This run uses the ASAP7 PDK with modified .lib files. The gates' delay, capacitance and power values were changed, so the results differ from those of the original ASAP7. The other PDK files (.lef, .gds, wire RC) are unchanged.

**src/rtl/clock_pkg.sv**
```systemverilog
// Shared constants, output-format enum and hour conversion for the RTC core.
package clock_pkg;

  localparam int SEC_MAX    = 59;
  localparam int MIN_MAX    = 59;
  localparam int HOUR24_MAX = 23;
  localparam int HOUR12_MAX = 12;

  typedef enum logic {
    FMT_BIN,
    FMT_BCD
  } clk_fmt_e;

  // Map a 24-hour value (0..23) onto the 12-hour dial (1..12); midnight reads 12.
  function automatic logic [7:0] to_hour12(input logic [7:0] h24);
    logic [7:0] h12;
    if (h24 == 8'd0) begin
      h12 = 8'(HOUR12_MAX);
    end else if (h24 > 8'(HOUR12_MAX)) begin
      h12 = h24 - 8'(HOUR12_MAX);
    end else begin
      h12 = h24;
    end
    return h12;
  endfunction

endpackage

```
**src/rtl/clock_bin2bcd.sv**
```systemverilog
// Combinational 0..99 binary to packed two-digit BCD (tens in [7:4], units in [3:0]).
module clock_bin2bcd
  import clock_pkg::*;
(
  input  logic [7:0] bin,
  output logic [7:0] bcd
);

  // Split the value into decimal digits; inputs above 99 are outside the intended range.
  always_comb begin
    bcd = {4'(bin / 8'd10), 4'(bin % 8'd10)};
  end

endmodule

```
**src/rtl/clock_rtc.sv**
```systemverilog
// Real-time clock core: prescaled seconds counter, 24-hour binary state,
// 12/24-hour display, optional BCD output, validated load and minute alarm.
module clock_rtc
  import clock_pkg::*;
#(
  parameter int unsigned TICK_DIV = 1,
  parameter int unsigned BCD      = 0,
  parameter int unsigned RESET_HH = 6
) (
  input  logic       clk,
  input  logic       reset_n,
  input  logic       ena,
  input  logic       mode24,
  input  logic       load_en,
  input  logic [7:0] load_hh,
  input  logic [7:0] load_mm,
  input  logic [7:0] load_ss,
  input  logic       alarm_en,
  input  logic [7:0] alarm_hh,
  input  logic [7:0] alarm_mm,
  output logic [7:0] hh,
  output logic [7:0] mm,
  output logic [7:0] ss,
  output logic       pm,
  output logic       sec_tick,
  output logic       alarm,
  output logic       load_err
);

  localparam int unsigned PRE_W = (TICK_DIV > 1) ? $clog2(TICK_DIV) : 1;
  localparam logic [PRE_W-1:0] PRE_LAST = PRE_W'(TICK_DIV - 1);
  localparam clk_fmt_e OUT_FMT = (BCD != 0) ? FMT_BCD : FMT_BIN;

  logic [PRE_W-1:0] pre_q;
  logic [4:0]       h_q;
  logic [5:0]       m_q;
  logic [5:0]       s_q;

  logic [4:0] h_nxt;
  logic [5:0] m_nxt;
  logic [5:0] s_nxt;

  logic tick;
  logic load_ok;
  logic load_bad;
  logic alarm_valid;
  logic alarm_hit;

  logic [7:0] hh_bin;
  logic [7:0] mm_bin;
  logic [7:0] ss_bin;

  assign tick     = ena && (pre_q == PRE_LAST);
  assign load_ok  = load_en
                 && (load_hh <= 8'(HOUR24_MAX))
                 && (load_mm <= 8'(MIN_MAX))
                 && (load_ss <= 8'(SEC_MAX));
  assign load_bad = load_en && !load_ok;

  // Time one second ahead of the current state, with minute/hour/day rollover.
  always_comb begin
    s_nxt = s_q;
    m_nxt = m_q;
    h_nxt = h_q;
    if (s_q == 6'(SEC_MAX)) begin
      s_nxt = '0;
      if (m_q == 6'(MIN_MAX)) begin
        m_nxt = '0;
        if (h_q == 5'(HOUR24_MAX)) begin
          h_nxt = '0;
        end else begin
          h_nxt = h_q + 5'd1;
        end
      end else begin
        m_nxt = m_q + 6'd1;
      end
    end else begin
      s_nxt = s_q + 6'd1;
    end
  end

  // The alarm matches only the exact HH:MM:00 instant reached by a tick; bad alarm values never match.
  assign alarm_valid = (alarm_hh <= 8'(HOUR24_MAX)) && (alarm_mm <= 8'(MIN_MAX));
  assign alarm_hit   = alarm_en && alarm_valid
                    && (alarm_hh == {3'b000, h_nxt})
                    && (alarm_mm == {2'b00, m_nxt})
                    && (s_nxt == 6'd0);

  // Prescaler, time state and event strobes; a valid load overrides any tick in the same cycle.
  always_ff @(posedge clk or negedge reset_n) begin
    if (!reset_n) begin
      pre_q    <= '0;
      h_q      <= 5'(RESET_HH);
      m_q      <= '0;
      s_q      <= '0;
      sec_tick <= 1'b0;
      alarm    <= 1'b0;
      load_err <= 1'b0;
    end else begin
      sec_tick <= 1'b0;
      alarm    <= 1'b0;
      load_err <= load_bad;
      if (load_ok) begin
        h_q   <= load_hh[4:0];
        m_q   <= load_mm[5:0];
        s_q   <= load_ss[5:0];
        pre_q <= '0;
      end else begin
        if (ena) begin
          pre_q <= tick ? '0 : pre_q + PRE_W'(1);
        end
        if (tick) begin
          h_q      <= h_nxt;
          m_q      <= m_nxt;
          s_q      <= s_nxt;
          sec_tick <= 1'b1;
          alarm    <= alarm_hit;
        end
      end
    end
  end

  assign hh_bin = mode24 ? 8'(h_q) : to_hour12(8'(h_q));
  assign mm_bin = 8'(m_q);
  assign ss_bin = 8'(s_q);
  assign pm     = (h_q >= 5'(HOUR12_MAX));

  generate
    if (OUT_FMT == FMT_BCD) begin : g_bcd
      clock_bin2bcd u_hh (.bin(hh_bin), .bcd(hh));
      clock_bin2bcd u_mm (.bin(mm_bin), .bcd(mm));
      clock_bin2bcd u_ss (.bin(ss_bin), .bcd(ss));
    end else begin : g_bin
      assign hh = hh_bin;
      assign mm = mm_bin;
      assign ss = ss_bin;
    end
  endgenerate

endmodule

```
**config.mk**
```make
export PLATFORM = asap7
export DESIGN_NAME = clock_rtc
export DESIGN_NICKNAME = d
export VERILOG_FILES = /design/src/rtl/clock_pkg.sv /design/src/rtl/clock_bin2bcd.sv /design/src/rtl/clock_rtc.sv
export SDC_FILE = /design/constraint.sdc
export NUM_CORES = 1
export LEC_CHECK = 0
export BUFFER_PORTS_ARGS = -buffer_cell BUFx2_ASAP7_75t_R
export CAP_MARGIN = 30
export CORE_MARGIN = 2
export CORE_UTILIZATION = 55
export CORNER = WC
export DETAILED_ROUTE_END_ITERATION = 8
export PLACE_DENSITY_LB_ADDON = 0.15
export SETUP_SLACK_MARGIN = 2.0
export SYNTH_ARGS = -nofsm -noshare
export SYNTH_HDL_FRONTEND = slang
export SYNTH_SLANG_ARGS = --single-unit
export WC_NLDM_LIB_FILES = /design/modified/asap7sc7p5t_AO_RVT_SS_nldm_211120.lib /design/modified/asap7sc7p5t_INVBUF_RVT_SS_nldm_220122.lib /design/modified/asap7sc7p5t_OA_RVT_SS_nldm_211120.lib /design/modified/asap7sc7p5t_SIMPLE_RVT_SS_nldm_211120.lib /design/modified/asap7sc7p5t_SEQ_RVT_SS_nldm_220123.lib
```
**constraint.sdc**
```tcl
# times in ps, capacitances in fF
create_clock -name clk -period 1160 [get_ports clk]
set_input_delay 116 -clock clk [delete_from_list [all_inputs] [get_ports clk]]
set_output_delay 116 -clock clk [all_outputs]
set_load 2 [all_outputs]
```
**asap7_excerpts/config.mk**
```make
# From asap7/config.mk (excerpt)
# A value set with ?= is a default, which the design's own settings replace.
export DONT_USE_CELLS          = *x1p*_ASAP7* *xp*_ASAP7*
export DONT_USE_CELLS          += SDF* ICG*
export PLACE_DENSITY ?= 0.60
export MIN_ROUTING_LAYER       ?= M2
export MIN_CLK_ROUTING_LAYER   ?= M4
export MAX_ROUTING_LAYER       ?= M7
```
**asap7_excerpts/tech.lef**
```lef
# From asap7/lef/asap7_tech_1x_201209.lef (excerpt)
LAYER M1
  TYPE ROUTING ;
  DIRECTION VERTICAL ;
  PITCH 0.036 ;
  WIDTH 0.018 ;
END M1
LAYER M2
  TYPE ROUTING ;
  DIRECTION HORIZONTAL ;
  WIDTH 0.018 ;
  PITCH 0.045 0.036 ;
END M2
LAYER M3
  TYPE ROUTING ;
  DIRECTION VERTICAL ;
  PITCH 0.036 ;
  WIDTH 0.018 ;
END M3
LAYER M4
  TYPE ROUTING ;
  DIRECTION HORIZONTAL ;
  PITCH 0.048 ;
  WIDTH 0.024 ;
END M4
LAYER M5
  TYPE ROUTING ;
  DIRECTION VERTICAL ;
  PITCH 0.048 ;
  WIDTH 0.024 ;
END M5
LAYER M6
  TYPE ROUTING ;
  DIRECTION HORIZONTAL ;
  PITCH 0.064 ;
  WIDTH 0.032 ;
END M6
LAYER M7
  TYPE ROUTING ;
  DIRECTION VERTICAL ;
  PITCH 0.064 ;
  WIDTH 0.032 ;
  TYPE ROUTING ;
  DIRECTION VERTICAL ;
END M7
# From asap7/lef/asap7sc7p5t_28_R_1x_220121a.lef (excerpt)
SITE asap7sc7p5t
  CLASS CORE ;
  SIZE 0.054 BY 0.270 ;
END asap7sc7p5t
```
**asap7_excerpts/setRC.tcl**
```tcl
# From asap7/setRC.tcl (excerpt)
# Resistance in kohm and capacitance in fF, per um of wire. Final timing uses extracted values instead.
set_layer_rc -layer M2 -resistance 4.62311E-02 -capacitance 1.84542E-01
set_layer_rc -layer M3 -resistance 3.63251E-02 -capacitance 1.53955E-01
set_layer_rc -layer M4 -resistance 2.03083E-02 -capacitance 1.89434E-01
set_layer_rc -layer M5 -resistance 1.93005E-02 -capacitance 1.71593E-01
set_layer_rc -layer M6 -resistance 1.18619E-02 -capacitance 1.76146E-01
set_layer_rc -layer M7 -resistance 1.25311E-02 -capacitance 1.47030E-01
set_wire_rc -signal -resistance 3.23151E-02 -capacitance 1.73323E-01
set_wire_rc -clock -resistance 5.13971E-02 -capacitance 1.44549E-01
```
**asap7_excerpts/modified/cells.lib**
```liberty
/* modified .lib (not the original values) */
/* Excerpt of the modified library that the flow read. It holds, for a selection of cell families,
   the type with the most instances after synthesis of run 1. Some cells of the worst setup path
   after synthesis of run 1 are included. Delay tables are given for some arcs of that path, cut to
   the rows and columns near its slews and loads. Further tables are examples, with their first few
   index points only. Units and nominal conditions, the same in each file, are given once. Other
   cells, attributes and tables are omitted. */
/* /design/modified/asap7sc7p5t_AO_RVT_SS_nldm_211120.lib (modified) */
library (asap7sc7p5t_AO_RVT_SS_nldm_211120) {
  delay_model : table_lookup;
  capacitive_load_unit (1,ff);
  leakage_power_unit : "1pW";
  time_unit : "1ps";
  voltage_unit : "1V";
  nom_voltage : 0.63;
  lu_table_template (delay_template_7x7_x1) {
    variable_1 : input_net_transition;
    variable_2 : total_output_net_capacitance;
  }
  power_lut_template (power_template_7x7_x1) {
    variable_1 : input_transition_time;
    variable_2 : total_output_net_capacitance;
  }
  cell (AO21x1_ASAP7_75t_R) {
    area : 0.08748;
    leakage_power () {
      value : 1691.3;
    }
    pin (Y) {
      direction : output;
      function : "(A1 * A2) + (B)";
      timing () {
        related_pin : "A1";
        timing_sense : positive_unate;
        timing_type : combinational;
        cell_rise (delay_template_7x7_x1) {
          index_1 ("5, 10, 20");
          index_2 ("0.72, 1.44");
          values ( \
            "26.0022, 31.5353", \
            "27.3328, 32.8692", \
            "29.9064, 35.4067" \
          );
        }
      }
      internal_power () {
        related_pin : "B";
        when : "(!A1 * !A2)";
        rise_power (power_template_7x7_x1) {
          index_1 ("5, 10, 20");
          index_2 ("0.72, 1.44");
          values ( \
            "0.0891728, 0.0920981", \
            "0.0865898, 0.0896282", \
            "0.0818406, 0.084529" \
          );
        }
      }
    }
    pin (A1) {
      direction : input;
      capacitance : 0.43733;
    }
    pin (A2) {
      direction : input;
      capacitance : 0.449014;
    }
    pin (B) {
      direction : input;
      capacitance : 0.44977;
    }
  }
}
/* /design/modified/asap7sc7p5t_INVBUF_RVT_SS_nldm_220122.lib (modified) */
library (asap7sc7p5t_INVBUF_RVT_SS_nldm_211120) {
  lu_table_template (delay_template_7x7_x1) {
    variable_1 : input_net_transition;
    variable_2 : total_output_net_capacitance;
  }
  cell (BUFx12f_ASAP7_75t_R) {
    area : 0.26244;
    pin (Y) {
      direction : output;
      function : "A";
      timing () {
        related_pin : "A";
        timing_sense : positive_unate;
        timing_type : combinational;
        cell_fall (delay_template_7x7_x1) {
          index_1 ("20, 40");
          index_2 ("5.76, 11.52");
          values ( \
            "35.1618, 39.3735", \
            "43.4453, 47.7537" \
          );
        }
      }
    }
    pin (A) {
      direction : input;
      capacitance : 2.65446;
    }
  }
  cell (BUFx2_ASAP7_75t_R) {
    area : 0.0729;
    leakage_power () {
      value : 1659.59;
    }
    pin (Y) {
      direction : output;
      function : "A";
    }
    pin (A) {
      direction : input;
      capacitance : 0.61793;
    }
  }
  cell (INVx1_ASAP7_75t_R) {
    area : 0.04374;
    leakage_power () {
      value : 1110.24;
    }
    pin (Y) {
      direction : output;
      function : "!A";
      timing () {
        related_pin : "A";
        timing_sense : negative_unate;
        timing_type : combinational;
        cell_rise (delay_template_7x7_x1) {
          index_1 ("5, 10");
          index_2 ("0.72, 1.44, 2.88");
          values ( \
            "10.7309, 15.7932, 25.789", \
            "12.6419, 17.7391, 27.7464" \
          );
        }
      }
    }
    pin (A) {
      direction : input;
      capacitance : 0.654006;
    }
  }
}
/* /design/modified/asap7sc7p5t_OA_RVT_SS_nldm_211120.lib (modified) */
library (asap7sc7p5t_OA_RVT_SS_nldm_211120) {
  lu_table_template (delay_template_7x7_x1) {
    variable_1 : input_net_transition;
    variable_2 : total_output_net_capacitance;
  }
  cell (OA21x2_ASAP7_75t_R) {
    area : 0.10206;
    leakage_power () {
      value : 2196.2;
    }
    pin (Y) {
      direction : output;
      function : "(A1 * B) + (A2 * B)";
      timing () {
        related_pin : "A1";
        timing_sense : positive_unate;
        timing_type : combinational;
        cell_rise (delay_template_7x7_x1) {
          index_1 ("5, 10");
          index_2 ("1.44, 2.88, 5.76");
          values ( \
            "29.5934, 35.2795, 45.2041", \
            "31.0938, 36.7878, 46.7156" \
          );
        }
      }
    }
    pin (A1) {
      direction : input;
      capacitance : 0.487355;
    }
    pin (A2) {
      direction : input;
      capacitance : 0.515778;
    }
    pin (B) {
      direction : input;
      capacitance : 0.505028;
    }
  }
}
/* /design/modified/asap7sc7p5t_SIMPLE_RVT_SS_nldm_211120.lib (modified) */
library (asap7sc7p5t_SIMPLE_RVT_SS_nldm_211120) {
  lu_table_template (delay_template_7x7_x1) {
    variable_1 : input_net_transition;
    variable_2 : total_output_net_capacitance;
  }
  power_lut_template (power_template_7x7_x1) {
    variable_1 : input_transition_time;
    variable_2 : total_output_net_capacitance;
  }
  cell (AND2x2_ASAP7_75t_R) {
    area : 0.08748;
    leakage_power () {
      value : 2529.48;
    }
    pin (Y) {
      direction : output;
      function : "(A * B)";
    }
    pin (A) {
      direction : input;
      capacitance : 0.451971;
    }
    pin (B) {
      direction : input;
      capacitance : 0.495292;
    }
  }
  cell (AND4x2_ASAP7_75t_R) {
    area : 0.11664;
    pin (Y) {
      direction : output;
      function : "(A * B * C * D)";
      timing () {
        related_pin : "B";
        timing_sense : positive_unate;
        timing_type : combinational;
        cell_rise (delay_template_7x7_x1) {
          index_1 ("10, 20, 40");
          index_2 ("1.44, 2.88");
          values ( \
            "65.0564, 74.4692", \
            "68.0354, 77.4264", \
            "73.9221, 83.5038" \
          );
        }
      }
    }
    pin (A) {
      direction : input;
      capacitance : 0.557437;
    }
    pin (B) {
      direction : input;
      capacitance : 0.515246;
    }
    pin (C) {
      direction : input;
      capacitance : 0.511581;
    }
    pin (D) {
      direction : input;
      capacitance : 0.529431;
    }
  }
  cell (NAND2x1_ASAP7_75t_R) {
    area : 0.08748;
    leakage_power () {
      value : 1091.29;
    }
    pin (Y) {
      direction : output;
      function : "(!A) + (!B)";
    }
    pin (A) {
      direction : input;
      capacitance : 1.01739;
    }
    pin (B) {
      direction : input;
      capacitance : 1.01689;
    }
  }
  cell (NAND3x1_ASAP7_75t_R) {
    area : 0.16038;
    pin (Y) {
      direction : output;
      function : "(!A) + (!B) + (!C)";
      timing () {
        related_pin : "B";
        timing_sense : negative_unate;
        timing_type : combinational;
        cell_rise (delay_template_7x7_x1) {
          index_1 ("20, 40");
          index_2 ("0.72, 1.44");
          values ( \
            "15.2824, 18.5498", \
            "20.0259, 23.4759" \
          );
        }
      }
    }
    pin (A) {
      direction : input;
      capacitance : 1.32583;
    }
    pin (B) {
      direction : input;
      capacitance : 1.28822;
    }
    pin (C) {
      direction : input;
      capacitance : 1.23121;
    }
  }
  cell (NOR2x1_ASAP7_75t_R) {
    area : 0.08748;
    leakage_power () {
      value : 2380.45;
    }
    pin (Y) {
      direction : output;
      function : "(!A * !B)";
      timing () {
        related_pin : "A";
        timing_sense : negative_unate;
        timing_type : combinational;
        cell_rise (delay_template_7x7_x1) {
          index_1 ("5, 10");
          index_2 ("0.72, 1.44, 2.88");
          values ( \
            "15.6181, 20.8262, 31.1287", \
            "17.446, 22.6928, 33.0376" \
          );
        }
      }
    }
    pin (A) {
      direction : input;
      capacitance : 0.940205;
    }
    pin (B) {
      direction : input;
      capacitance : 0.955654;
    }
  }
  cell (OR3x1_ASAP7_75t_R) {
    area : 0.08748;
    leakage_power () {
      value : 1922.78;
    }
    pin (Y) {
      direction : output;
      function : "(A) + (B) + (C)";
    }
    pin (A) {
      direction : input;
      capacitance : 0.571146;
    }
    pin (B) {
      direction : input;
      capacitance : 0.531339;
    }
    pin (C) {
      direction : input;
      capacitance : 0.531881;
    }
  }
  cell (OR4x1_ASAP7_75t_R) {
    area : 0.10206;
    pin (Y) {
      direction : output;
      function : "(A) + (B) + (C) + (D)";
      timing () {
        related_pin : "D";
        timing_sense : positive_unate;
        timing_type : combinational;
        cell_fall (delay_template_7x7_x1) {
          index_1 ("10, 20");
          index_2 ("1.44, 2.88, 5.76");
          values ( \
            "43.0273, 49.7931, 60.9979", \
            "44.2353, 50.9991, 62.2015" \
          );
        }
      }
    }
    pin (A) {
      direction : input;
      capacitance : 0.576148;
    }
    pin (B) {
      direction : input;
      capacitance : 0.530275;
    }
    pin (C) {
      direction : input;
      capacitance : 0.526087;
    }
    pin (D) {
      direction : input;
      capacitance : 0.545944;
    }
  }
  cell (TIEHIx1_ASAP7_75t_R) {
    area : 0.04374;
    leakage_power () {
      value : 1.27523;
    }
    pin (H) {
      direction : output;
      function : "1";
    }
  }
  cell (XNOR2x2_ASAP7_75t_R) {
    area : 0.16038;
    leakage_power () {
      value : 5215.14;
    }
    pin (Y) {
      direction : output;
      function : "(A * B) + (!A * !B)";
      timing () {
        related_pin : "A";
        timing_sense : positive_unate;
        timing_type : combinational;
        when : "B";
        cell_rise (delay_template_7x7_x1) {
          index_1 ("5, 10, 20");
          index_2 ("1.44, 2.88, 5.76");
          values ( \
            "38.6711, 45.8078, 58.1389", \
            "40.276, 47.4152, 59.7475", \
            "43.439, 50.5652, 62.9014" \
          );
        }
      }
      internal_power () {
        related_pin : "B";
        when : "!A";
        rise_power (power_template_7x7_x1) {
          index_1 ("5, 10, 20");
          index_2 ("1.44, 2.88");
          values ( \
            "0.519973, 0.527391", \
            "0.515215, 0.522477", \
            "0.510521, 0.517826" \
          );
        }
      }
    }
    pin (A) {
      direction : input;
      capacitance : 0.956322;
    }
    pin (B) {
      direction : input;
      capacitance : 0.910318;
    }
  }
}
/* /design/modified/asap7sc7p5t_SEQ_RVT_SS_nldm_220123.lib (modified) */
library (asap7sc7p5t_SEQ_RVT_SS_nldm_220123) {
  lu_table_template (delay_template_7x7) {
    variable_1 : input_net_transition;
    variable_2 : total_output_net_capacitance;
  }
  power_lut_template (passive_power_template_7x1) {
    variable_1 : input_transition_time;
  }
  cell (DFFASRHQNx1_ASAP7_75t_R) {
    area : 0.37908;
    leakage_power () {
      value : 6126.72;
    }
    pin (QN) {
      direction : output;
      function : "IQN";
      timing () {
        related_pin : "CLK";
        timing_sense : non_unate;
        timing_type : rising_edge;
        cell_fall (delay_template_7x7) {
          index_1 ("5, 10");
          index_2 ("2.88, 5.76");
          values ( \
            "97.6604, 116.977", \
            "99.405, 118.709" \
          );
        }
      }
    }
    pin (CLK) {
      direction : input;
      capacitance : 0.442662;
      internal_power () {
        when : "(!D * !RESETN * !SETN * !QN)";
        rise_power (passive_power_template_7x1) {
          index_1 ("5, 10, 20");
          values ( \
            "0.235617, 0.233873, 0.231109" \
          );
        }
      }
    }
    pin (D) {
      direction : input;
      capacitance : 0.538367;
    }
    pin (RESETN) {
      direction : input;
      capacitance : 0.718106;
    }
    pin (SETN) {
      direction : input;
      capacitance : 1.04694;
    }
    ff (IQN,IQNN) {
      clear : "!SETN";
      clocked_on : "CLK";
      next_state : "!D";
      preset : "!RESETN";
    }
  }
}
```
# results with the modified .lib
# == Word level (Yosys, flattened, before mapping) ==
# Cells that the tools add are included.
# op_classes
addsub,5
order_cmp,7
eq_ne,5
n_mux,22
bitwise,1
n_reduce_logical,15
# op_table
operator,count
$mux 6,7
$mux 5,5
$le 8x6->1 const B,3
$mux 8,3
$le 8x5->1 const B,2
$add 6x1->6 const B,2
$eq 6x6->1 const B,2
$logic_and 1x1->1,10
$eq 8x5->1,1
$eq 8x6->1,1
$mux 1,7
$logic_not 6->1,1
$sub 5x4->6 const B,1
$add 5x1->5 const B,1
$eq 5x5->1 const B,1
$ge 5x4->1 const B,1
$gt 5x4->1 const B,1
$logic_not 5->1,1
$reduce_bool 2->1,2
$add 1x1->1 const B,1
$logic_not 1->1,1
$not 1->1,1
# totals
ff_bits,21
input_bits,46
output_inout_bits,28
elab_cells,62

# == Depth between registers and ports, before layout ==
# Gate-level depths: netlist of run 1.
# depth
depth_word,10
depth_mapped,8
mapped_depth_nobuf,6

# == Worst setup path before layout of run 1 ==
# OpenSTA, ideal clock, no wires.
# synth_path
path_type,register to register
start,register s_q[3]
end,register alarm
setup_ps,35.2
t_arrival_ps,464.0
required_time_ps,1124.8
setup_slack_ps,660.8
stages_incl_launch_ff,9
n_path_buf,2
synth_period_minus_slack_ps,499.2
cell_sequence,DFFASRHQNx1 -> OR5x1 -> BUFx6f -> OR3x2 -> BUFx12f -> OR4x1 -> NAND3x1 -> AND4x1 -> AND4x2
# synth_via
elab_chain_len,8
elab_cells_between_ends,13
classes_between,add/sub (1); eq/ne (3); mux (5); reduce/logical (4)
# synth_rtl
element,line_no,rtl
from (decl),clock_rtc.sv:37,logic [5:0] s_q;
from (signal assigned),clock_rtc.sv:106,s_q <= load_ss[5:0];
from (signal assigned),clock_rtc.sv:115,s_q <= s_nxt;
"parallel branches: the longest is 5 deep, another holds $add 6x1->6",--,
$logic_and 1x1->1 *,clock_rtc.sv:87,&& (s_nxt == 6'd0);
$mux 1 *,clock_rtc.sv:112,if (tick) begin
$mux 1 *,clock_rtc.sv:103,if (load_ok) begin
to (signal assigned),clock_rtc.sv:117,alarm <= alarm_hit;
to (decl),clock_rtc.sv:26,"output logic alarm,"
# Mark *: on every way between the ends.
# A chain may end at the register's enable or synchronous reset.

# == Worst setup path after layout of run 1 ==
# layout_path
start,register h_q[2]
end,output port hh[2]
# layout_via
elab_chain_len,4
elab_cells_between_ends,6
classes_between,add/sub (1); order compare (1); mux (3); reduce/logical (1)
# layout_rtl
element,line_no,rtl
from (decl),clock_rtc.sv:35,logic [4:0] h_q;
from (signal assigned),clock_rtc.sv:93,h_q <= 5'(RESET_HH);
from (signal assigned),clock_rtc.sv:104,h_q <= load_hh[4:0];
from (signal assigned),clock_rtc.sv:113,h_q <= h_nxt;
$sub 5x4->6 or $gt 5x4->1 (tied branches),"clock_pkg.sv:20, clock_pkg.sv:19",
$mux 8,clock_pkg.sv:19,end else if (h24 > 8'(HOUR12_MAX)) begin
$mux 8,clock_pkg.sv:17,if (h24 == 8'd0) begin
$mux 8 *,clock_rtc.sv:123,assign hh_bin = mode24 ? 8'(h_q) : to_hour12(8'(h_q));
to (decl),clock_rtc.sv:21,"output logic [7:0] hh,"
# Mark *: on every way between the ends. The rest lies on a longest branch, timed or not.

# == The excerpt's cells in the synthesized netlist of run 1 ==
# synth_cell_usage
cell_type,count,total_area_um2
INVx1,30,1.312
DFFASRHQNx1,21,7.961
AO21x1,20,1.750
OR3x1,17,1.487
OA21x2,15,1.531
BUFx2,15,1.094
XNOR2x2,12,1.925
AND2x2,12,1.050
NAND2x1,8,0.700
NOR2x1,5,0.437
OR4x1,4,0.408
NAND3x1,2,0.321
BUFx12f,1,0.262
AND4x2,1,0.117
TIEHIx1,1,0.044
other types (21),68,7.975
all cells,232,28.373

# == Worst setup path after synthesis of run 1, arc by arc ==
# OpenSTA, ideal clock, no wires.
# synth_path_start
path_type,register to register
launch_clk_at_ps,0.0
# synth_arcs
cell_type,arc,edges,input_transition_ps,load_fF,cell_delay_ps,t_out_ps
DFFASRHQNx1,CLK -> QN,rise -> fall,0.0,3.21,98.1,98.1
OR5x1,D -> Y,fall -> fall,59.4,1.36,56.9,155.1
BUFx6f,A -> Y,fall -> fall,22.6,6.16,40.5,195.6
OR3x2,B -> Y,fall -> fall,21.5,4.59,46.3,241.9
BUFx12f,A -> Y,fall -> fall,26.4,7.11,38.8,280.7
OR4x1,D -> Y,fall -> fall,17.2,2.22,47.6,328.2
NAND3x1,B -> Y,fall -> rise,25.7,0.53,15.8,344.0
AND4x1,D -> Y,rise -> rise,18.2,0.52,56.2,400.2
AND4x2,B -> Y,rise -> rise,25.7,0.54,63.8,464.0
# synth_capture
t_arrival_ps,464.0
required_time_ps,1124.8
setup_slack_ps,660.8

# results with the modified .lib
==> results of run 1 <==
critical path: stages, from the launching register on:
cell and delay, ps:
DFFASRHQNx1 148, INVx1 62, OA21x2 41, AO21x1 35, OA21x2 26, OA211x2 47
BUFx2 43
worst paths after layout:
kind,to,depth (start not counted),slack (ps),start
max,hh[2],6,551,h_q[2]
min,pre_q,3,42,ena
max reg2reg,alarm,6,644,s_q[3]
min reg2reg,pre_q,2,91,pre_q
max in group asynchronous,h_q[1],1,1023,reset_n
min in group asynchronous,h_q[3],1,51,reset_n
placed cells by master (no fill, tap or decap), types with 2 or more instances in the layout:
cell and count:
AND2x2 12, AND3x1 10, AND4x1 8, AO21x1 20
AOI211x1 2, AOI21x1 3, BUFx2 69, DFFASRHQNx1 21
INVx1 30, NAND2x1 8, NAND3x1 2, NOR2x1 5
NOR3x1 3, OA211x2 7, OA21x2 15, OA31x2 2
OAI21x1 3, OR2x2 7, OR3x1 17, OR4x1 4
OR4x2 5, OR5x1 3, OR5x2 2, TIEHIx1 21
TIELOx1 7, XNOR2x2 12, XOR2x2 5
per-stage QoR:
step,utilization,hold slack [ps],setup slack (ps),cell area (µm²)
after floorplan,-,75.7,661,29.5
after global placement,0.686,90.7,615,34.3
after detailed placement,0.686,92.5,606,34.3
after CTS,0.693,38.7,550,34.7
after global routing,0.693,34.6,530,34.7
final,0.693,42.1,551,34.7
routing by layer:
layer / vias up / GRT usage / part of all wire
M1: 930 / - / -
M2: 1232 / 0.132 / 0.35
M3: 169 / 0.124 / 0.46
M4: 42 / 0.0258 / 0.12
M5: 0 / 0.0265 / 0.069
M6: 0 / 0 / 0
M7: - / 0 / 0
power by group through the flow:
stage / Sequential (mW) / Combinational, mW / Clock [mW]
floorplan: 0.0300 / 0.0436 / 0
global placement: 0.0312 / 0.0540 / 0
detailed placement: 0.0314 / 0.0541 / 0
CTS: 0.0309 / 0.0542 / 0.00995
global route: 0.0314 / 0.0564 / 0.0106
finish: 0.0310 / 0.0540 / 0.00975
cell families after synthesis:
kind of cell,Yosys count,share of synthesized area
AOI/OAI and AO/OA,54,0.207
buffers and inverters,48,0.102
and+or+nand+nor,90,0.311
other,2,0.00308
xor gates and xnor gates,17,0.0961
DFF,21,0.281
area by class of cell:
| class | instances | area (µm²) | share of cell area |
|---|---|---|---|
| multi-input combinational | 161 | 17.4 | 0.502 |
| inverter | 31 | 1.40 | 0.0403 |
| clock buffer | 4 | 0.365 | 0.0105 |
| timing repair buffer | 66 | 4.81 | 0.139 |
| tie | 28 | 1.22 | 0.0353 |
| sequential | 21 | 7.96 | 0.229 |
| tap | 52 | 1.52 | 0.0437 |
sequential cells by signal, summed over array words and instances (netlist names):
register and cells:
sec_tick 1, s_q 6, h_q 5, load_err 1
pre_q 1, m_q 6, alarm 1
==> reports/results.ini, run 1 <==
[cells_and_area]
nets = 358
drive_gt1_frac = 0.453
fillers = 303
fin_cells = 363
area_growth_pct = 22.3
n_antenna_cell = 0

[floorplanning]
die-area_um2 = 125
die_h_um = 11.2
pin_count = 74
start_util = 0.567
core-area_um2 = 50.0
dieWidth_um = 11.2
fp-row-count = 26

[yosys]
synth_ff_type = DFFASRHQNx1
ys_warn_count = 1
synth_area_um2 = 28.4
ys_top_cells_by_count = INVx1 (30), DFFASRHQNx1 (21), AO21x1 (20)
ys_ff_latch = 21
ys_async_sr_fraction = 1.00
synth.avg_cell_area_um2 = 0.122
synth_top_area_frac = 0.281
synthTopCellsByArea = DFFASRHQNx1 (28%), XNOR2x2 (6.8%), AO21x1 (6.2%)
ys_seq_area_frac = 0.281
synthDistinctLibCells = 36
yosysMostFrequentCell = INVx1
yosysTopAreaCell = DFFASRHQNx1
synth_cells = 232

[clock_network]
cts_buffers = 3
clock-root-buffer = BUFx2
clock_latency_ps = 91
clkSinkCount = 21
postCtsHoldBufs = 0
clk_path_buf_depth = 2
htreeDepth = 1
cts.clk_slew.worst_paths_ps = 74
cts-resized-gates = 0
postCtsSetupBuffers = 0
cts_tree = built

[detailed_routing]
drc = 0
routedWlPerCell_um = 1.87
dr_wl_m3_um = 313
firstDrtPassIters = 3
first_iter_violations = 55
drtAntennaViolNets = 0
num_vias = 2373
wl_m2_um = 235
wl_m4_um = 82
drt-total-wl_um = 679
routed_via_density = 6.54

[timing]
slew-limit-headroom = 0.420
hold_viol = 0
setup_viol = 0
rsz0062_at_grt = no
worst_slew_pin_slew_ps = 186
slew_violations = 0
clock.fmax_ghz = 1.64
min_period_ps = 609
fin_tns_setup_ps = 0
min_period_over_period = 0.525
skew_ps = 7.93

[min_path]
hold_class = in2reg

[place]
dp_hpwl_um = 553
gp_congestion = 0.535
dp_cells = 359
io_buffers = 66

[worst_setup_path]
cp_data_required_time_ps = 1044
cp_max_fo = 10
crit_path_end_kind = output port
start_kind = flip-flop
crit_type = reg2out
cp.arrival_ps = 493

[grt]
grt_pass1_vias = 2158
grt_overflow = 0
grt_max_degree = 26
grt_usage = 0.0632
grt_pass1_wl_um = 1030

[power]
leakagePower_nw = 439
p_per_area_mw_per_mm2 = 2730
netSwitchingFraction = 0.376
total_power_mw = 0.0947
p_sw_mw = 0.0356
ir_drop_uv = 567
clkPwrFrac = 0.103
internal-power_mw = 0.0586
pwr-share-comb = 0.570
pwr-share-seq = 0.327

[status]
status = completed

[job]
drv_cap = 0

Power figures use the tool's default switching activity.
==> run 2, diff against run 1 <==
CORE_UTILIZATION = 47   (was 55)
clock period = 525 ps   (was 1160 ps; I/O delays follow)
# results with the modified .lib
==> run 2 against run 1 <==
- highest routed layer unchanged
- critical path depth is the same
- worst hold slack lost 30 ps
- register-to-register slack lost 620 ps
- sequential share of layout area shrank 1.2 points
- clock power grew 86%
- clock skew grew 1.2 ps
- non-clock buffer count grew 25
- critical endpoint unchanged
- via count grew 3.5%
- global-route usage shrank 0.26 points
- sequential power grew 110%
- die area grew 11%
==> reports/results.ini, run 2 (synthesized netlist as in run 1, its figures left out) <==
[worst_setup_path]
cp_data_required_time_ps = 473
ff2ff_setup_slack_ps = 24
cp.arrival_ps = 449
crit_type = reg2out
r2r-start = s_q[4]
crit_buf_inv = 2
slowest_stage = DFFASRHQNx1
crit_path_end_kind = output port
cp_max_fo = 8
worstPathCellList = BUFx3 > OA21x2 > AO21x1 > OA21x2 > OA211x2 > BUFx2
slowest_delay_ps = 109
start_kind = flip-flop
r2r_end = alarm
reg2reg_depth = 6
crit_top_cell = OA21x2
cp_top_family = compound AO/OA/AOI/OAI gates

[floorplanning]
core-area_um2 = 58.0
dieWidth_um = 11.8
start_util = 0.489
die_h_um = 11.8
pin_count = 74
fp-row-count = 28
die-area_um2 = 139

[timing]
clock.fmax_ghz = 1.99
setup_viol = 0
slew_violations = 0
fin_tns_setup_ps = 0
min_period_ps = 502
hold_viol = 0
rsz0062_at_grt = no
skew_ps = 9.15
min_period_over_period = 0.955
worst_slew_pin_slew_ps = 181
slew-limit-headroom = 0.436

[place]
io_buffers = 66
dp_cells = 369
dp_hpwl_um = 592
gp_congestion = 0.580
dpl_cell_area_um2 = 34.9

[power]
clkPwrFrac = 0.086
internal-power_mw = 0.131
netSwitchingFraction = 0.376
leakagePower_nw = 463
ir_drop_uv = 1550
p_sw_mw = 0.0794
pwr-share-seq = 0.305
pwr-share-comb = 0.610
p_per_area_mw_per_mm2 = 5770

[detailed_routing]
first_iter_violations = 62
num_vias = 2455
drtAntennaViolNets = 0
drc = 0
drt-total-wl_um = 709
routedWlPerCell_um = 1.81
routed_via_density = 6.26
firstDrtPassIters = 2

[cells_and_area]
largestRegisters = m_q x6, s_q x6, h_q x5
drive_gt1_frac = 0.494
design_area_um2 = 36.6
n_antenna_cell = 0
nets = 383
fin_cells = 392
final_cell_mix = BUFx2 (93), INVx1 (30), DFFASRHQNx1 (21), TIEHIx1 (21), AO21x1 (20)
final_common_cell = BUFx2
area_growth_pct = 29.0
fin_util = 0.631

[min_path]
holdPathEnd = pre_q
holdCritStartpoint = ena
hold_class = in2reg
whs_path_depth = 4

[clock_network]
clk_path_buf_depth = 2
clkSinkCount = 21
clock-root-buffer = BUFx2
cts_tree = built
htreeDepth = 1
cts.clk_slew.worst_paths_ps = 71
cts_buffers = 3
clock_latency_ps = 90

[grt]
grt_overflow = 0
grt_max_degree = 22
grt_usage = 0.0606
grt_pass1_vias = 2230
grt_pass1_wl_um = 1100

[status]
status = completed

[job]
drv_cap = 0

-- run 2: cell types whose count changed in the layout (fill, tap and decap cells not counted), sizes merged --
cell  change
BUF      +25
-- run 2: per-layer routing --
| metal | track usage | wire [µm] | vias up |
|---|---|---|---|
| M7 | 0 | 0 | - |
| M6 | 0 | 0 | 0 |
| M5 | 0.0316 | 59 | 0 |
| M4 | 0.0238 | 84 | 43 |
| M3 | 0.116 | 314 | 163 |
| M2 | 0.126 | 250 | 1269 |
| M1 | - | - | 980 |
-- run 2: area by class of cell --
| class | count | area [µm²] |
|---|---|---|
| fillers | 360 | 21.4 |
| multi-input cells | 161 | 17.4 |
| flip-flops and latches | 21 | 7.96 |
| repair buffers | 91 | 6.66 |
| well taps | 56 | 1.63 |
| inverters | 31 | 1.40 |
| tie cells | 28 | 1.22 |
| clock buffers | 4 | 0.292 |
-- run 2: stage by stage --
stage | hold slack, ps | worst slack, ps | power, mW
after floorplan | 12.2 | 25.8 | 0.162
after global placement | 90.6 | 43.3 | 0.191
after detailed placement | 91.4 | 38.4 | 0.192
after CTS | 4.29 | 5.04 | 0.212
after global routing | 8.46 | 7.67 | 0.219
final | 11.8 | 23.4 | 0.211
-- run 2: timing repair --
action | CTS | global route
setup endpoints to repair | 1 | 1
pin swaps | 0 | 0
hold buffers | 16 | 1
cloned | 0 | 0
setup buffers | 1 | 1
resized for setup | 0 | 1
hold endpoints to repair | 34 | 1
-- run 2: tightest hold or removal path, cell delays in order --
cell and delay (ps):
BUFx2 23, BUFx2 34, OR3x1 17, INVx1 10
-- run 2: power by group through the flow --
stage               combinational (mW)  sequential [mW]  clock, mW
finish                           0.129           0.0643     0.0181
global route                     0.135           0.0653     0.0194
CTS                              0.129           0.0642     0.0184
detailed placement               0.127           0.0657          0
global placement                 0.126           0.0656          0
floorplan                       0.0959           0.0662          0
-- run 2: how the worst max path moves through the flow --
stage	depth (start not counted)	slack, ps	start	endpoint
2_1_floorplan	8	26	s_q[3]	alarm
3_3_place_gp	6	43	s_q[4]	alarm
3_5_place_dp	6	38	s_q[4]	alarm
4_1_cts	6	5	h_q[3]	hh[2]
5_1_grt	6	8	h_q[3]	hh[2]
6_report	6	23	h_q[3]	hh[2]
==> run 3, diff against run 2 <==
CORE_UTILIZATION = 40   (was 47)
clock period = 420 ps   (was 525 ps; I/O delays follow)
# results with the modified .lib
==> run 3 against run 2 <==
- the run now ends with setup timing unresolved
- worst setup slack lost 74 ps
- critical path depth did not move
- power grew 45%
- cell count increased by 13%
- sequential share of layout area shrank 2.3 points
- worst hold slack got worse by 6.9 ps
- flip-flop and latch count did not move
- highest routed layer unchanged
==> reports/results.ini, run 3 (synthesized netlist as in run 1, its figures left out) <==
[timing]
hold_viol = 0
slew_violations = 0
rsz0062_at_grt = yes
slew-limit-headroom = 0.419
worst_slew_pin_slew_ps = 186
min_period_over_period = 1.12
setup_viol = 5
skew_ps = 9.06
min_period_ps = 471
clock.fmax_ghz = 2.12
finalWorstSetupSlack_ps = -51.0

[place]
dpl_cell_area_um2 = 37.4
gp_congestion = 0.577
dp_hpwl_um = 627
io_buffers = 66
dp_cells = 404

[worst_setup_path]
slowest_stage = DFFASRHQNx1
slowest_delay_ps = 108
cp_top_family = compound AO/OA/AOI/OAI gates
start_kind = flip-flop
cp_max_fo = 2
crit_path_end_kind = output port
cp.arrival_ps = 429
crit_top_cell = OA21x2
crit_type = reg2out
worstPathCellList = BUFx3 > OA21x2 > AO21x1 > OA21x2 > OA211x2 > BUFx6f
crit_buf_inv = 2
cp_data_required_time_ps = 378

[detailed_routing]
wl_m4_um = 76
routed_via_density = 6.17
wl_m2_um = 298
num_vias = 2723
first_iter_violations = 97
firstDrtPassIters = 2
dr_wl_m3_um = 364
drtAntennaViolNets = 0
drt-total-wl_um = 801
drc = 0
routedWlPerCell_um = 1.82

[grt]
grt_usage = 0.0625
grt_overflow = 0
grt_pass1_wl_um = 1250
grt_max_degree = 22
grt_pass1_vias = 2577

[min_path]
hold_class = in2async

[job]
drv_cap = 0

[status]
status = complete, but fails checks
violations = setup timing

[cells_and_area]
n_antenna_cell = 0
final_cell_mix = BUFx2 (120), INVx1 (27), DFFASRHQNx1 (21), TIEHIx1 (21), AO21x1 (20)
drive_gt1_frac = 0.567
largestRegisters = m_q x6, s_q x6, h_q x5
fin_util = 0.602
area_growth_pct = 43.9
nets = 428
fin_cells = 441
fillers = 417
final_common_cell = BUFx2
design_area_um2 = 40.8

[clock_network]
cts.clk_slew.worst_paths_ps = 75
cts_tree = built
cts_buffers = 3
clk_path_buf_depth = 2
clkSinkCount = 21
clock_latency_ps = 91
htreeDepth = 1
clock-root-buffer = BUFx2

[power]
leakagePower_nw = 545
p_per_area_mw_per_mm2 = 7480
total_power_mw = 0.305
ir_drop_uv = 2030

[floorplanning]
fp-row-count = 30
start_util = 0.418
die_h_um = 12.4
dieWidth_um = 12.4
die-area_um2 = 154
pin_count = 74
core-area_um2 = 67.8

-- run 3: cell types whose count changed in the layout (fill, tap and decap cells not counted) --
cell	change
BUFx2	+27
BUFx3	+10
BUFx6f	+6
INVx1	-3
INVx2	+3
NOR2x1	-2
NOR2x2	+2
OR3x2	+1
OR5x2	+1
-- run 3: final cells by class --
type	instances	area [µm²]	share of cell area
Multi-Input combinational cell	163	17.8	0.435
Sequential cell	21	7.96	0.195
Tap cell	60	1.75	0.0429
Clock buffer	4	0.365	0.00893
Inverter	31	1.44	0.0354
Tie cell	28	1.22	0.0300
Timing Repair Buffer	134	10.3	0.253
-- run 3: through the flow --
step                      hold WS, ps  setup WS [ps]  TNS, ps
after floorplan                  1.73          -65.9     -114
final                            4.89          -51.0     -151
after global routing             4.19          -61.6     -210
after detailed placement         80.0          -64.2     -145
after CTS                        8.10          -49.8     -130
after global placement           77.5          -60.7     -134
-- run 3: worst paths after layout --
check | slack, ps | cells after the start | end | startpoint
setup / recovery | -51 | 6 | hh[2] | h_q[3]
hold / removal | 5 | 2 | sec_tick | reset_n
setup reg to reg | -50 | 6 | alarm | s_q[3]
hold reg to reg | 90 | 2 | pre_q | pre_q
max in group asynchronous | 323 | 2 | h_q[1] | reset_n
min in group clk | 8 | 3 | m_q[1] | load_mm[1]
-- run 3: per-layer routing --
layer	vias up	part of all wire	track usage
M1	1076	-	-
M6	0	0	0
M5	0	0.076	0.0274
M7	-	0	0
M3	165	0.45	0.123
M2	1439	0.37	0.132
M4	43	0.095	0.0215
-- run 3: where the power goes --
part / internal [mW] / leakage (nW) / total (mW) / switching (mW)
Clock: 0.0112 / 4.98 / 0.0268 / 0.0156
Sequential: 0.0642 / 75.9 / 0.0757 / 0.0114
Combinational: 0.116 / 464 / 0.203 / 0.0867
-- run 3: what timing repair did --
action                     in CTS  in global routing
gates resized for setup        10                 11
hold endpoints to repair       35                  0
pin swaps                       5                  6
gates cloned                    2                  0
setup endpoints to repair       9                 14
hold buffers                   18                  0
setup buffers                  11                  2
